File: config.mk
export PLATFORM = asap7
export DESIGN_NAME = lsu_dtcm_ctrl_flat
export DESIGN_NICKNAME = d
export VERILOG_FILES = /design/src/rtl/lsu_dtcm_ctrl_if.sv /design/src/rtl/lsu_dtcm_ctrl.sv /design/src/flat_wrapper.sv
export SDC_FILE = /design/constraint.sdc
export NUM_CORES = 1
export LEC_CHECK = 0
export ABC_AREA = 1
export ABC_CLOCK_PERIOD_IN_PS = 490
export BUFFER_PORTS_ARGS = -buffer_cell BUFx4_ASAP7_75t_R
export CORE_MARGIN = 1.2
export CORE_UTILIZATION = 45
export CORNER = WC
export DETAILED_ROUTE_END_ITERATION = 12
export HOLD_SLACK_MARGIN = 15.0
export PLACE_DENSITY = 0.72
export SETUP_SLACK_MARGIN = 2.0
export SKIP_CTS_REPAIR_TIMING = 1
export SLEW_MARGIN = 20
export SYNTH_ARGS = -nofsm -noshare
export SYNTH_HDL_FRONTEND = slang
export SYNTH_SLANG_ARGS = --single-unit
File: constraint.sdc
# times in ps, capacitances in fF
create_clock -name clk -period 490 [get_ports clk]
set_input_delay 98 -clock clk [delete_from_list [all_inputs] [get_ports clk]]
set_output_delay 98 -clock clk [all_outputs]
set_load 2 [all_outputs]
File: src/rtl/lsu_dtcm_ctrl_if.sv
// Bundle of the AGU command channel, DTCM macro pins and write-back completion channel.
// slave = the load/store controller; master = the surrounding EXU/DTCM environment.
interface lsu_dtcm_ctrl_if #(
  parameter int AW     = 16,
  parameter int ITAG_W = 1
);
  logic              lsu_cmd_valid;
  logic              lsu_cmd_ready;
  logic [AW-1:0]     lsu_cmd_addr;
  logic              lsu_cmd_read;
  logic [31:0]       lsu_cmd_wdata;
  logic [3:0]        lsu_cmd_wmask;
  logic [ITAG_W-1:0] lsu_cmd_itag;
  logic              lsu_cmd_usign;
  logic [1:0]        lsu_cmd_size;

  logic              dtcm_cs;
  logic              dtcm_we;
  logic [AW-3:0]     dtcm_addr;
  logic [3:0]        dtcm_wem;
  logic [31:0]       dtcm_din;
  logic [31:0]       dtcm_dout;

  logic              lsu_o_valid;
  logic              lsu_o_ready;
  logic [31:0]       lsu_o_wdat;
  logic [ITAG_W-1:0] lsu_o_itag;
  logic              lsu_o_is_load;
  logic              lsu_o_err;
  logic              lsu_rsp_valid;
  logic              lsu_busy;

  modport slave (
    input  lsu_cmd_valid, lsu_cmd_addr, lsu_cmd_read, lsu_cmd_wdata, lsu_cmd_wmask,
           lsu_cmd_itag, lsu_cmd_usign, lsu_cmd_size, dtcm_dout, lsu_o_ready,
    output lsu_cmd_ready, dtcm_cs, dtcm_we, dtcm_addr, dtcm_wem, dtcm_din,
           lsu_o_valid, lsu_o_wdat, lsu_o_itag, lsu_o_is_load, lsu_o_err,
           lsu_rsp_valid, lsu_busy
  );

  modport master (
    output lsu_cmd_valid, lsu_cmd_addr, lsu_cmd_read, lsu_cmd_wdata, lsu_cmd_wmask,
           lsu_cmd_itag, lsu_cmd_usign, lsu_cmd_size, dtcm_dout, lsu_o_ready,
    input  lsu_cmd_ready, dtcm_cs, dtcm_we, dtcm_addr, dtcm_wem, dtcm_din,
           lsu_o_valid, lsu_o_wdat, lsu_o_itag, lsu_o_is_load, lsu_o_err,
           lsu_rsp_valid, lsu_busy
  );
endinterface

File: src/rtl/lsu_dtcm_ctrl.sv
// DTCM load/store controller: drives the single-port SRAM from AGU commands, aligns load
// data one cycle later in S1, and returns in-order completions through a small FIFO.
module lsu_dtcm_ctrl #(
  parameter int AW     = 16,
  parameter int ITAG_W = 1,
  parameter int DEPTH  = 2
) (
  input  logic           clk,
  input  logic           rst_n,
  lsu_dtcm_ctrl_if.slave bus
);
  localparam int OW = $clog2(DEPTH + 1);
  localparam int PW = (DEPTH > 1) ? $clog2(DEPTH) : 1;
  localparam int CW = OW + 1;

  typedef struct packed {
    logic [31:0]       wdat;
    logic [ITAG_W-1:0] itag;
    logic              is_load;
    logic              err;
  } ent_t;

  ent_t              fifo [DEPTH];
  logic [PW-1:0]     wr_ptr, rd_ptr;
  logic [OW-1:0]     occ;
  logic              rsp_q;

  logic              s1_v, s1_read, s1_mis, s1_usign;
  logic [1:0]        s1_lane, s1_size;
  logic [ITAG_W-1:0] s1_itag;

  logic              cmd_mis, acc, pop, o_valid;
  logic [CW-1:0]     need;
  logic [31:0]       byte_sh, half_sh, ext;
  ent_t              push_ent;

  function automatic logic [PW-1:0] ptr_inc(input logic [PW-1:0] p);
    return (p == PW'(DEPTH - 1)) ? '0 : p + PW'(1);
  endfunction

  assign cmd_mis = (bus.lsu_cmd_size == 2'b01 && bus.lsu_cmd_addr[0]) ||
                   (bus.lsu_cmd_size == 2'b10 && bus.lsu_cmd_addr[1:0] != 2'b00) ||
                   (bus.lsu_cmd_size == 2'b11);

  assign o_valid           = (occ != '0);
  assign pop               = o_valid & bus.lsu_o_ready;
  // Space check counts the S1 entry that will land this cycle and any slot freed by a pop.
  assign need              = CW'(occ) + CW'(s1_v) - CW'(pop);
  assign bus.lsu_cmd_ready = (need < CW'(DEPTH));
  assign acc               = bus.lsu_cmd_valid & bus.lsu_cmd_ready;

  assign bus.dtcm_cs   = acc & ~cmd_mis;
  assign bus.dtcm_we   = bus.lsu_cmd_valid & ~bus.lsu_cmd_read;
  assign bus.dtcm_addr = bus.lsu_cmd_valid ? bus.lsu_cmd_addr[AW-1:2] : '0;
  assign bus.dtcm_wem  = bus.dtcm_we ? bus.lsu_cmd_wmask : '0;
  assign bus.dtcm_din  = bus.lsu_cmd_valid ? bus.lsu_cmd_wdata : '0;

  assign byte_sh = bus.dtcm_dout >> {s1_lane, 3'b000};
  assign half_sh = bus.dtcm_dout >> {s1_lane[1], 4'b0000};

  always_comb begin
    ext = '0;
    unique case (s1_size)
      2'b00:   ext = {{24{~s1_usign & byte_sh[7]}}, byte_sh[7:0]};
      2'b01:   ext = {{16{~s1_usign & half_sh[15]}}, half_sh[15:0]};
      default: ext = bus.dtcm_dout;
    endcase
  end

  always_comb begin
    push_ent         = '0;
    push_ent.wdat    = (s1_read & ~s1_mis) ? ext : '0;
    push_ent.itag    = s1_itag;
    push_ent.is_load = s1_read;
    push_ent.err     = s1_mis;
  end

  always_ff @(posedge clk or negedge rst_n) begin
    if (!rst_n) begin
      s1_v     <= 1'b0;
      s1_read  <= 1'b0;
      s1_mis   <= 1'b0;
      s1_usign <= 1'b0;
      s1_lane  <= '0;
      s1_size  <= '0;
      s1_itag  <= '0;
      wr_ptr   <= '0;
      rd_ptr   <= '0;
      occ      <= '0;
      rsp_q    <= 1'b0;
      for (int unsigned i = 0; i < DEPTH; i++) fifo[i] <= '0;
    end else begin
      s1_v  <= acc;
      rsp_q <= pop;
      if (acc) begin
        s1_itag  <= bus.lsu_cmd_itag;
        s1_lane  <= bus.lsu_cmd_addr[1:0];
        s1_size  <= bus.lsu_cmd_size;
        s1_usign <= bus.lsu_cmd_usign;
        s1_read  <= bus.lsu_cmd_read;
        s1_mis   <= cmd_mis;
      end
      if (s1_v) begin
        fifo[wr_ptr] <= push_ent;
        wr_ptr       <= ptr_inc(wr_ptr);
      end
      if (pop) rd_ptr <= ptr_inc(rd_ptr);
      unique case ({s1_v, pop})
        2'b10:   occ <= occ + OW'(1);
        2'b01:   occ <= occ - OW'(1);
        default: ;
      endcase
    end
  end

  assign bus.lsu_o_valid   = o_valid;
  assign bus.lsu_o_wdat    = fifo[rd_ptr].wdat;
  assign bus.lsu_o_itag    = fifo[rd_ptr].itag;
  assign bus.lsu_o_is_load = fifo[rd_ptr].is_load;
  assign bus.lsu_o_err     = fifo[rd_ptr].err;
  assign bus.lsu_rsp_valid = rsp_q;
  assign bus.lsu_busy      = s1_v | o_valid;

  a_no_overflow: assert property (@(posedge clk) disable iff (!rst_n)
    !(s1_v && !pop && occ == OW'(DEPTH)));
endmodule

File: src/flat_wrapper.sv
// flat-port wrapper written by rule: the top's interface ports become plain ports
module lsu_dtcm_ctrl_flat 
#(
  parameter int AW     = 16,
  parameter int ITAG_W = 1,
  parameter int DEPTH  = 2
)
  (clk, rst_n, bus_lsu_cmd_valid, bus_lsu_cmd_addr, bus_lsu_cmd_read, bus_lsu_cmd_wdata, bus_lsu_cmd_wmask, bus_lsu_cmd_itag, bus_lsu_cmd_usign, bus_lsu_cmd_size, bus_dtcm_dout, bus_lsu_o_ready, bus_lsu_cmd_ready, bus_dtcm_cs, bus_dtcm_we, bus_dtcm_addr, bus_dtcm_wem, bus_dtcm_din, bus_lsu_o_valid, bus_lsu_o_wdat, bus_lsu_o_itag, bus_lsu_o_is_load, bus_lsu_o_err, bus_lsu_rsp_valid, bus_lsu_busy);
  lsu_dtcm_ctrl_if #(.AW(AW), .ITAG_W(ITAG_W)) bus_i ();
  input  logic clk;
  input  logic rst_n;
  input wire logic [$bits(bus_i.lsu_cmd_valid)-1:0] bus_lsu_cmd_valid;
  input wire logic [$bits(bus_i.lsu_cmd_addr)-1:0] bus_lsu_cmd_addr;
  input wire logic [$bits(bus_i.lsu_cmd_read)-1:0] bus_lsu_cmd_read;
  input wire logic [$bits(bus_i.lsu_cmd_wdata)-1:0] bus_lsu_cmd_wdata;
  input wire logic [$bits(bus_i.lsu_cmd_wmask)-1:0] bus_lsu_cmd_wmask;
  input wire logic [$bits(bus_i.lsu_cmd_itag)-1:0] bus_lsu_cmd_itag;
  input wire logic [$bits(bus_i.lsu_cmd_usign)-1:0] bus_lsu_cmd_usign;
  input wire logic [$bits(bus_i.lsu_cmd_size)-1:0] bus_lsu_cmd_size;
  input wire logic [$bits(bus_i.dtcm_dout)-1:0] bus_dtcm_dout;
  input wire logic [$bits(bus_i.lsu_o_ready)-1:0] bus_lsu_o_ready;
  output wire logic [$bits(bus_i.lsu_cmd_ready)-1:0] bus_lsu_cmd_ready;
  output wire logic [$bits(bus_i.dtcm_cs)-1:0] bus_dtcm_cs;
  output wire logic [$bits(bus_i.dtcm_we)-1:0] bus_dtcm_we;
  output wire logic [$bits(bus_i.dtcm_addr)-1:0] bus_dtcm_addr;
  output wire logic [$bits(bus_i.dtcm_wem)-1:0] bus_dtcm_wem;
  output wire logic [$bits(bus_i.dtcm_din)-1:0] bus_dtcm_din;
  output wire logic [$bits(bus_i.lsu_o_valid)-1:0] bus_lsu_o_valid;
  output wire logic [$bits(bus_i.lsu_o_wdat)-1:0] bus_lsu_o_wdat;
  output wire logic [$bits(bus_i.lsu_o_itag)-1:0] bus_lsu_o_itag;
  output wire logic [$bits(bus_i.lsu_o_is_load)-1:0] bus_lsu_o_is_load;
  output wire logic [$bits(bus_i.lsu_o_err)-1:0] bus_lsu_o_err;
  output wire logic [$bits(bus_i.lsu_rsp_valid)-1:0] bus_lsu_rsp_valid;
  output wire logic [$bits(bus_i.lsu_busy)-1:0] bus_lsu_busy;
  assign bus_i.lsu_cmd_valid = bus_lsu_cmd_valid;
  assign bus_i.lsu_cmd_addr = bus_lsu_cmd_addr;
  assign bus_i.lsu_cmd_read = bus_lsu_cmd_read;
  assign bus_i.lsu_cmd_wdata = bus_lsu_cmd_wdata;
  assign bus_i.lsu_cmd_wmask = bus_lsu_cmd_wmask;
  assign bus_i.lsu_cmd_itag = bus_lsu_cmd_itag;
  assign bus_i.lsu_cmd_usign = bus_lsu_cmd_usign;
  assign bus_i.lsu_cmd_size = bus_lsu_cmd_size;
  assign bus_i.dtcm_dout = bus_dtcm_dout;
  assign bus_i.lsu_o_ready = bus_lsu_o_ready;
  assign bus_lsu_cmd_ready = bus_i.lsu_cmd_ready;
  assign bus_dtcm_cs = bus_i.dtcm_cs;
  assign bus_dtcm_we = bus_i.dtcm_we;
  assign bus_dtcm_addr = bus_i.dtcm_addr;
  assign bus_dtcm_wem = bus_i.dtcm_wem;
  assign bus_dtcm_din = bus_i.dtcm_din;
  assign bus_lsu_o_valid = bus_i.lsu_o_valid;
  assign bus_lsu_o_wdat = bus_i.lsu_o_wdat;
  assign bus_lsu_o_itag = bus_i.lsu_o_itag;
  assign bus_lsu_o_is_load = bus_i.lsu_o_is_load;
  assign bus_lsu_o_err = bus_i.lsu_o_err;
  assign bus_lsu_rsp_valid = bus_i.lsu_rsp_valid;
  assign bus_lsu_busy = bus_i.lsu_busy;
  lsu_dtcm_ctrl #(.AW(AW), .ITAG_W(ITAG_W), .DEPTH(DEPTH)) u_core (.clk(clk), .rst_n(rst_n), .bus(bus_i));
endmodule
# Word-level counts from Yosys, hierarchy flattened
# Index checks and enable logic that the tools add are counted.
# W data, S select, Z words.
totals:
  mem_count: 0
  out_inout_bits: 91
  mem_bits_rw: 0
  regBits: 84
  inputBits: 93
  latch_bits: 0
  mem_bits_ro: 0
classes:
  eq_ne: 6
  n_bitwise: 14
  n_shift: 2
  n_mul: 0
  mux: 14
  n_lt_le_gt_ge: 4
  div_mod_pow: 0
  n_addsub: 6
  n_reduce_logical: 9
ops:
  columns: ["operator", "n"]
  rows:
  - ["$mux W35", 4]
  - ["$bwmux W70", 1]
  - ["$mux W32", 2]
  - ["$pmux W32 S2", 1]
  - ["$demux W35 S1", 1]
  - ["$shr A32 B5 Y16", 1]
  - ["$shr A32 B5 Y8", 1]
  - ["$mux W14", 1]
  - ["$and A1 B1 Y1", 7]
  - ["$eq A2 B1 Y1 const B", 3]
  - ["$eq A2 B2 Y1 const B", 3]
  - ["$reduce_bool A2 Y1", 3]
  - ["$ge A2 B2 Y1 const B", 2]
  - ["$mux W4", 1]
  - ["$not A1 Y1", 4]
  - ["$not A1 Y2", 2]
  - ["$pmux W2 S2", 1]
  - ["$add A2 B1 Y3", 1]
  - ["$logic_and A1 B1 Y1", 3]
  - ["$lt A3 B2 Y1 const B", 1]
  - ["$sub A3 B1 Y3", 1]
  - ["$add A1 B1 Y1 const B", 2]
  - ["$add A2 B1 Y2 const B", 1]
  - ["$logic_not A2 Y1", 1]
  - ["other kinds (5)", 7]

# Longest topological paths before layout
# Gate-level depths: netlist of the first run.
depth:
  depth_word: 6
  mapped_depth: 9

# Worst setup path after synthesis of the first run
# OpenSTA, ideal clock, no wires.
synth_timing:
  path_kind: "reg-to-reg"
  from: "reg u_core.s1_size[1]"
  to: "reg u_core.fifo[19] in the netlist's numbering"
  period_less_slack_ps: 421.7
  slack_ps: 68.3
  path_stages_with_launch: 10
  t_arrival_ps: 383.9
  cell_sequence: "DFFASRHQNx1 BUFx12f INVx8 NOR2x2 INVx4 AO21x2 AOI21x1 BUFx6f OAI21x1 AOI21x1"
synth_between:
  elab_chain_cells: 4
  word_cells_on_any_way: 5
  classes_between: "eq/ne (1); mux (3); reduce/logical (1)"
synth_lines:
  columns: ["item", "line", "rtl"]
  rows:
  - ["start, declared", "lsu_dtcm_ctrl.sv:29", "logic [1:0] s1_lane, s1_size;"]
  - ["start signal, assigned", "lsu_dtcm_ctrl.sv:98", "s1_size <= bus.lsu_cmd_size;"]
  - ["$eq A2 B1 Y1 / $logic_not A2 Y1 (equally long branches)", "lsu_dtcm_ctrl.sv:63", "unique case (s1_size)"]
  - ["$pmux W32 S2 *", "lsu_dtcm_ctrl.sv:63", null]
  - ["$mux W32 *", "lsu_dtcm_ctrl.sv:72", "push_ent.wdat = (s1_read & ~s1_mis) ? ext : '0;"]
  - ["$bwmux W70 *", "lsu_dtcm_ctrl.sv:104", "fifo[wr_ptr] <= push_ent;"]
  - ["end signal, assigned by index", "lsu_dtcm_ctrl.sv:104", null]
  - ["end, declared", "lsu_dtcm_ctrl.sv:23", "ent_t fifo [DEPTH];"]
# Mark *: on every way between the ends. The rest lies on a longest branch, timed or not.
# A chain may end at the register's enable or synchronous reset.

# Worst setup path in the final report of the first run
layout_timing:
  from: "reg u_core.s1_v"
  to: "out bus_dtcm_cs"
layout_between:
  elab_chain_cells: 5
layout_lines:
  columns: ["item", "line", "rtl"]
  rows:
  - ["start, declared", "lsu_dtcm_ctrl.sv:28", "logic s1_v, s1_read, s1_mis, s1_usign;"]
  - ["start signal, assigned", "lsu_dtcm_ctrl.sv:80", "s1_v <= 1'b0;"]
  - ["start signal, assigned", "lsu_dtcm_ctrl.sv:93", "s1_v <= acc;"]
  - ["$add A2 B1 Y3", "lsu_dtcm_ctrl.sv:48", "assign need = CW'(occ) + CW'(s1_v) - CW'(pop);"]
  - ["$sub A3 B1 Y3", "lsu_dtcm_ctrl.sv:48", null]
  - ["$lt A3 B2 Y1", "lsu_dtcm_ctrl.sv:49", "assign bus.lsu_cmd_ready = (need < CW'(DEPTH));"]
  - ["$and A1 B1 Y1", "lsu_dtcm_ctrl.sv:50", "assign acc = bus.lsu_cmd_valid & bus.lsu_cmd_ready;"]
  - ["$and A1 B1 Y1", "lsu_dtcm_ctrl.sv:52", "assign bus.dtcm_cs = acc & ~cmd_mis;"]
  - ["end, declared", "flat_wrapper.sv:23", "output wire logic [$bits(bus_i.dtcm_cs)-1:0] bus_dtcm_cs;"]
# Every way passes these cells.

==> results of run 1 <==
[power groups by stage]
| stage | sequential, uW | combinational, uW | clock, uW |
|---|---|---|---|
| 2_1_floorplan | 330 | 545 | 0 |
| 4_1_cts | 336 | 707 | 101 |
| 3_3_place_gp | 339 | 697 | 0 |
| 3_5_place_dp | 341 | 704 | 0 |
| 6_report | 336 | 751 | 99.9 |
| 5_1_grt | 342 | 787 | 106 |
[layout make-up]
cell class	count	area (um2)	area share
Timing Repair Buffer	219	23.1	0.215
Sequential cell	84	31.8	0.297
Tap cell	96	2.80	0.0261
Clock inverter	4	0.379	0.00353
Tie cell	84	3.67	0.0342
Clock buffer	12	1.37	0.0128
Inverter	67	3.11	0.0289
Multi-Input combinational cell	412	41.1	0.383
[kinds of logic (layout without fill, tap and decap cells)]
group | count (synthesis) | after routing | synth area share
compound gates | 218 | 218 | 0.295
xor+xnor | 4 | 4 | 0.00800
buf+inv | 112 | 302 | 0.0905
flops | 84 | 84 | 0.397
other cells | 1 | 84 | 0.000545
simple gates | 190 | 190 | 0.209
[critical path, delay by kind of cell (launching register included)]
family,cells,cell delay (ps)
AO/OA/AOI/OAI,1,39
buffers and inverters,1,32
flip-flops,1,118
AND/OR/NAND/NOR,3,109
[Yosys cell counts (all sizes together)]
cell	instances	area, um2
AND3	9	0.787
TIEHI	1	0.0437
AOI22	1	0.146
NAND2	25	2.25
DFFASRHQN	84	31.8
OR2	1	0.0875
BUF	45	4.16
OR3	2	0.175
OAI22	14	2.04
AO21	56	4.91
AOI21	74	8.63
XOR2	3	0.481
INV	67	3.11
AND2	65	5.69
OAI21	36	4.20
XNOR2	1	0.160
OA21	37	3.78
NOR2	88	7.76
[routing by layer]
metal / vias up / wire (um) / part of all wire / track usage
M1: 2413 / - / - / -
M2: 3545 / 708 / 0.33 / 0.212
M3: 509 / 986 / 0.46 / 0.198
M4: 67 / 386 / 0.18 / 0.0713
M5: 0 / 55 / 0.026 / 0.0258
M6: 0 / 0 / 0 / 0
M7: - / 0 / 0 / 0
[stage by stage]
step,cells,hold WS (ps)
floorplan,692,69.8
global placement,944,85.2
detailed placement,944,86.2
CTS,960,39.1
global route,978,31.0
finish,978,27.1
[how the worst max path moves through the flow]
stage	cells after the start	endpoint	start
2_1_floorplan	9	u_core.fifo[19]	u_core.s1_size[1]
3_3_place_gp	8	u_core.fifo[20]	u_core.s1_size[1]
3_5_place_dp	8	u_core.fifo[27]	u_core.s1_size[1]
4_1_cts	5	bus_dtcm_cs	u_core.s1_v
5_1_grt	5	bus_dtcm_cs	u_core.s1_v
6_report	5	bus_dtcm_cs	u_core.s1_v
[registers in the layout, indices dropped and copies added (netlist names)]
signal	cells
u_core.fifo	70
u_core.occ	2
u_core.s1_lane	2
u_core.s1_size	2
u_core.bus.lsu_rsp_valid	1
u_core.rd_ptr	1
u_core.s1_itag	1
u_core.s1_mis	1
u_core.s1_read	1
u_core.s1_usign	1
u_core.s1_v	1
u_core.wr_ptr	1
==> metrics.txt, run 1 <==
status finished, violations left; failing checks setup timing; Critical Path AT just under 400 ps; fraction of layout cells with a size suffix above 1 0.397; pwr/cell area 11100 mW/mm2; total chip power ~1200 uW; Reg-to-Reg Start u_core.s1_size[1]; Switching Fraction 0.420; part of the power in registers 0.283; Pins Over Slew Limit 0; maximum vdd drop 0.00301 V; via/cell ratio roughly 6.7; Crit Path Max Fanout 5; fmax ~2000 MHz; Int Pwr 687 uW; CP Data Required Time around 390 ps; Gate Count Post-Synth 609; DP HPWL roughly 1600 um; sequential area share after synthesis 0.397; number of port buffers roughly 180; CTS tree done; area post-placement roughly 100 um2; most frequent cells in the layout BUFx4, NOR2x1, DFFASRHQNx1, TIEHIx1, AOI21x1; HP Class input port to async pin; Final nets a little under 1000; Setup-failing EPs final 1; # fillers about 940; antenna cells 0; final core occ 0.624; Synth cell types 27; Sum Neg Setup Slack -3.62 ps; P_sw approximately 500 uW; FF-to-FF path depth 8; crit-path max cell delay 118 ps; startpoint types flip-flop; ANT nets after route 0; Leakage approximately 1.1 uW; pre-CTS setup slack about 46 ps; first-pass GRT wire length ~3200 um; H-Tree Depth 3; Initial Utilization 0.466; WL/cell roughly 2.2 um; Mapped Area 80.2 um2; grt ovf 0; crit end category primary output; routed vias around 6500; worst setup margin -3.62 ps; Clock Sinks 84; Fin Clk Skew 7.42 ps; final instance area roughly 110 um2; CTS Root Cell BUFx4; Die H roughly 16 um; Die X 15.8 um; setup slack, reg-to-reg around 37 ps; GRT Total Usage 0.103; Syn Area/Cell between 0.1 and 0.15 um2; DR iter-0 viols 98; core area 172 um2; Final min period around 490 ps; site row count 48; Clock Path Buffers 2; unrepaired setup endpoints after global routing yes; Skew-Pair Late Insertion Delay between 90 and 100 ps; Clk pwr share 0.084; max_slew headroom 0.258; combinational share of power 0.632; area grow syn2layout 33.8%; largest net degree at the start of global routing just under 60; r2r endpoint u_core.fifo[19]; Worst-path clk slew ~40 ps; Detailed Routing Iterations Pass 1 3; Placer Congestion just over 0.6; max-cap violation count 0; crit path max-delay cell type DFFASRHQNx1; Ys Warns 1; Final period util 1.01; Total Wirelength 2140 um; num ports ~180; final hold vios 0; # DRC 0; critical path, cell by cell OR3x1 > OA21x2 > NAND2x2 > NOR2x1 > BUFx6f; total CTS buffers 9; worst-margin pin slew between 200 and 250 ps; leading cell type in the layout, fill and taps excluded BUFx4; vias in the first global route 6251; DIE AREA 248 um2; number of synthesized register bits 84; crit path kind flip-flop to primary output
Power figures use the tool's default switching activity.
==> run 2, diff against run 1 <==
--- a/config.mk
+++ b/config.mk
@@ -6,7 +6,7 @@
 export NUM_CORES = 1
 export LEC_CHECK = 0
 export ABC_AREA = 1
-export ABC_CLOCK_PERIOD_IN_PS = 490
+export ABC_CLOCK_PERIOD_IN_PS = 630
 export BUFFER_PORTS_ARGS = -buffer_cell BUFx4_ASAP7_75t_R
 export CORE_MARGIN = 1.2
 export CORE_UTILIZATION = 45
==> constraint.sdc (replaced) <==
# times in ps, capacitances in fF
create_clock -name clk -period 630 [get_ports clk]
set_input_delay 126 -clock clk [delete_from_list [all_inputs] [get_ports clk]]
set_output_delay 126 -clock clk [all_outputs]
set_load 2 [all_outputs]
==> metrics.txt, run 2 (synthesis gave the netlist of run 1 again) <==
number of port buffers approximately 180; DIE AREA between 200 and 250 um2; max layer used M5; vias in the first global route 6049; Sum Neg Setup Slack 0 ps; Setup-failing EPs final 0; DP HPWL 1560 um; CP Data Required Time just over 500 ps; Total Wirelength ~2000 um; CTS Root Cell BUFx4; Final nets 951; Final period util 0.954; grt ovf 0; combinational share of power 0.611; Placer Congestion around 0.6; routed vias about 6300; wl on M2 roughly 700 um; Fin Clk Skew ~7.8 ps; pwr/cell area ~8400 mW/mm2; worst setup margin roughly 29 ps; status complete, no violations; # DRC 0; Crit Path Max Fanout 37; DR iter-0 viols 73; area grow syn2layout 30.9%; Initial Utilization 0.466; Clock Path Buffers 2; site row count 48; unrepaired setup endpoints after global routing no; Skew-Pair Late Insertion Delay approximately 97 ps; r2r endpoint u_core.fifo[6]; pre-CTS setup slack 95.6 ps; crit path kind flip-flop to primary output; Worst-path clk slew 43 ps; FF-to-FF path depth 4; critical path startpoint u_core.rd_ptr; fmax 1660 MHz; maximum vdd drop 0.00309 V; Int Pwr between 500 and 600 uW; worst-margin pin slew roughly 220 ps; most flop-heavy register u_core.fifo; final core occ 0.610; Die H 15.8 um; Die X roughly 16 um; P_sw about 370 uW; crit end category primary output; antenna cells 0; largest net degree at the start of global routing 70; ANT nets after route 0; Clk pwr share 0.089; most frequent cells in the layout BUFx4, NOR2x1, DFFASRHQNx1, TIEHIx1, AOI21x1; # fillers 959; num ports 184; M4 wire len between 300 and 400 um; total CTS buffers 9; fraction of layout cells with a size suffix above 1 0.382; first-pass GRT wire length around 3100 um; Reg-to-Reg Start u_core.s1_v; WL/cell ~2.1 um; H-Tree Depth 3; HP Class input port to async pin; core area between 150 and 200 um2; Critical Path AT between 400 and 500 ps; final hold vios 0; GRT Total Usage 0.100; Detailed Routing Iterations Pass 1 4; Final min period 601 ps; leading cell type in the layout, fill and taps excluded BUFx4; Leakage 1.10 uW; max-cap violation count 0; part of the power in registers 0.300; CTS tree done; Pins Over Slew Limit 0; Switching Fraction 0.424; M3 wire length between 800 and 900 um; setup slack, reg-to-reg between 100 and 150 ps; max_slew headroom 0.306; max reg flops 70; via/cell ratio about 6.5; startpoint types flip-flop; Clock Sinks 84
run 2: cell types whose count changed in the layout (fill, tap and decap cells not counted), sizes merged:
cell  previous run  this run
BUF            231       212
run 2: power groups by stage:
stage	clock network (uW)	registers, uW	logic, uW
2_1_floorplan	0	257	424
3_3_place_gp	0	267	532
3_5_place_dp	0	269	537
4_1_cts	78.9	265	539
5_1_grt	83.5	268	567
6_report	77.9	264	537
run 2: per-layer routing:
layer  vias up  GRT usage
M2        3361      0.214
M3         468      0.188
M1        2375          -
M5           0     0.0262
M6           0          0
M4          63     0.0668
M7           -          0
run 2: how the worst max path moves through the flow:
stage                             end  slack (ps)  depth (start not counted)
detailed placement        bus_dtcm_cs          96                          6
CTS                       bus_dtcm_cs          26                          5
global placement          bus_dtcm_cs         101                          6
finish              bus_lsu_o_wdat[7]          29                          4
global route        bus_lsu_o_wdat[7]           6                          4
floorplan                 bus_dtcm_cs         188                          5
run 2: critical path: stages (launching register included):
cell and delay [ps]:
DFFASRHQNx1 159, BUFx6f 85, NOR2x1 30, AO21x1 41, BUFx4 46
run 2: cell type report:
type	instances	area [um2]	area share
Timing Repair Buffer	200	20.7	0.198
Clock inverter	4	0.379	0.00361
Tap cell	96	2.80	0.0267
Clock buffer	12	1.37	0.0131
Multi-Input combinational cell	412	41.1	0.391
Sequential cell	84	31.8	0.303
Inverter	67	3.11	0.0296
Tie cell	84	3.67	0.0350
run 2: metrics by stage:
stage               total power (uW)  cells  cell area (um2)  hold WS, ps
floorplan                        681    692             83.9         82.3
global placement                 800    940              103         85.3
detailed placement               806    940              103         86.4
CTS                              883    956              104         68.1
global route                     919    959              105         16.4
finish                           879    959              105         26.6
==> run 3, diff against run 2 <==
--- a/config.mk
+++ b/config.mk
@@ -6,7 +6,7 @@
 export NUM_CORES = 1
 export LEC_CHECK = 0
 export ABC_AREA = 1
-export ABC_CLOCK_PERIOD_IN_PS = 630
+export ABC_CLOCK_PERIOD_IN_PS = 655
 export BUFFER_PORTS_ARGS = -buffer_cell BUFx4_ASAP7_75t_R
 export CORE_MARGIN = 1.2
 export CORE_UTILIZATION = 45
==> constraint.sdc (replaced) <==
# times in ps, capacitances in fF
create_clock -name clk -period 655 [get_ports clk]
set_input_delay 131 -clock clk [delete_from_list [all_inputs] [get_ports clk]]
set_output_delay 131 -clock clk [all_outputs]
set_load 2 [all_outputs]
==> metrics.txt, run 3 (synthesis gave the netlist of run 1 again) <==
unrepaired setup endpoints after global routing no; DP HPWL about 1600 um; P_sw about 360 uW; final hold vios 0; Sum Neg Setup Slack 0 ps; Die X approximately 16 um; GRT Total Usage 0.101; leading cell type in the layout, fill and taps excluded BUFx4; max reg flops 70; combinational share of power 0.608; first-pass GRT wire length 3170 um; part of the power in registers 0.299; vias in the first global route approximately 6100; H-Tree Depth 3; Die H 15.8 um; total CTS buffers 9; crit path kind flip-flop to primary output; num ports 184; core area about 170 um2; placed cells approximately 940; Skew-Pair Late Insertion Delay about 95 ps; ANT nets after route 0; total chip power between 800 and 900 uW; startpoint types flip-flop; Fin Clk Skew just under 7 ps; Switching Fraction 0.422; WL/cell roughly 2.1 um; grt ovf 0; Clock Sinks 84; Final nets approximately 950; CTS Root Cell BUFx4; CP Data Required Time 524 ps; largest net degree at the start of global routing 65; area grow syn2layout 30.9%; fmax 1670 MHz; fraction of layout cells with a size suffix above 1 0.381; number of port buffers around 180; Final min period between 500 and 600 ps; pwr/cell area about 8000 mW/mm2; M4 wire len approximately 350 um; wl on M2 a little over 700 um; most frequent cells in the layout BUFx4, NOR2x1, DFFASRHQNx1, TIEHIx1, AOI21x1; crit end category primary output; CTS tree done; HP Class input port to async pin; Worst-path clk slew between 40 and 50 ps; Clk pwr share 0.092; Critical Path AT 467 ps; antenna cells 0; DIE AREA between 200 and 250 um2; worst hold slack approximately 30 ps; Leakage 1.09 uW; Initial Utilization 0.466; routed vias roughly 6300; Layout Cells excl Fill about 960; Clock Path Buffers 2; via/cell ratio roughly 6.6; max_slew headroom 0.273; Final period util 0.912; DR iter-0 viols 100; # DRC 0; status complete, no violations; Pins Over Slew Limit 0; Setup-failing EPs final 0; site row count 48; max-cap violation count 0; most flop-heavy register u_core.fifo; Total Wirelength between 2000 and 2500 um; Detailed Routing Iterations Pass 1 3; Placer Congestion approximately 0.60; Crit Path Max Fanout 15; maximum vdd drop around 0.0022 V; worst-margin pin slew between 200 and 250 ps; Int Pwr between 400 and 500 uW; M3 wire length 896 um
run 3: cell type report:
class                   instances  area (um2)
clock inverters                 3       0.525
clock buffers                  13        1.55
fillers                       928        67.2
flip-flops and latches         84        31.8
tie cells                      84        3.67
multi-input cells             412        41.1
well taps                      96        2.80
repair buffers                198        20.4
inverters                      67        3.11
run 3: final timing paths:
path | from | endpoint | slack, ps | depth (start not counted)
worst min-delay path | rst_n | u_core.fifo[56] | 30 | 1
worst max-delay path | u_core.occ[0] | bus_dtcm_cs | 57 | 5
max in group asynchronous | rst_n | u_core.fifo[25] | 473 | 3
worst max register to register | u_core.s1_v | u_core.fifo[1] | 161 | 5
min in group clk | bus_lsu_cmd_itag | u_core.s1_itag | 77 | 2
worst min register to register | u_core.s1_mis | u_core.s1_mis | 84 | 1
run 3: power by group through the flow:
stage	logic, uW	clock network, uW	registers (uW)
3_3_place_gp	512	0	257
2_1_floorplan	408	0	247
6_report	516	78.5	254
3_5_place_dp	517	0	258
4_1_cts	519	79.8	255
5_1_grt	544	83.7	259
run 3: through the flow:
stage,util,instance area [um2],setup WS (ps)
global route,0.610,105,29.7
finish,0.610,105,57.5
detailed placement,0.594,102,111
global placement,0.594,102,115
CTS,0.606,104,49.5
floorplan,-,83.9,203
run 3: per-layer routing:
| metal | track usage | up-vias | part of all wire |
|---|---|---|---|
| M4 | 0.0665 | 59 | 0.17 |
| M7 | 0 | - | 0 |
| M5 | 0.0276 | 0 | 0.028 |
| M1 | - | 2371 | - |
| M2 | 0.216 | 3377 | 0.35 |
| M3 | 0.187 | 516 | 0.45 |
| M6 | 0 | 0 | 0 |
run 3: worst max-delay path: stages (launching register included):
cell         delay, ps
DFFASRHQNx1        118
OR3x1               58
OA21x2              41
NAND2x2             57
NOR2x1              43
BUFx4               53
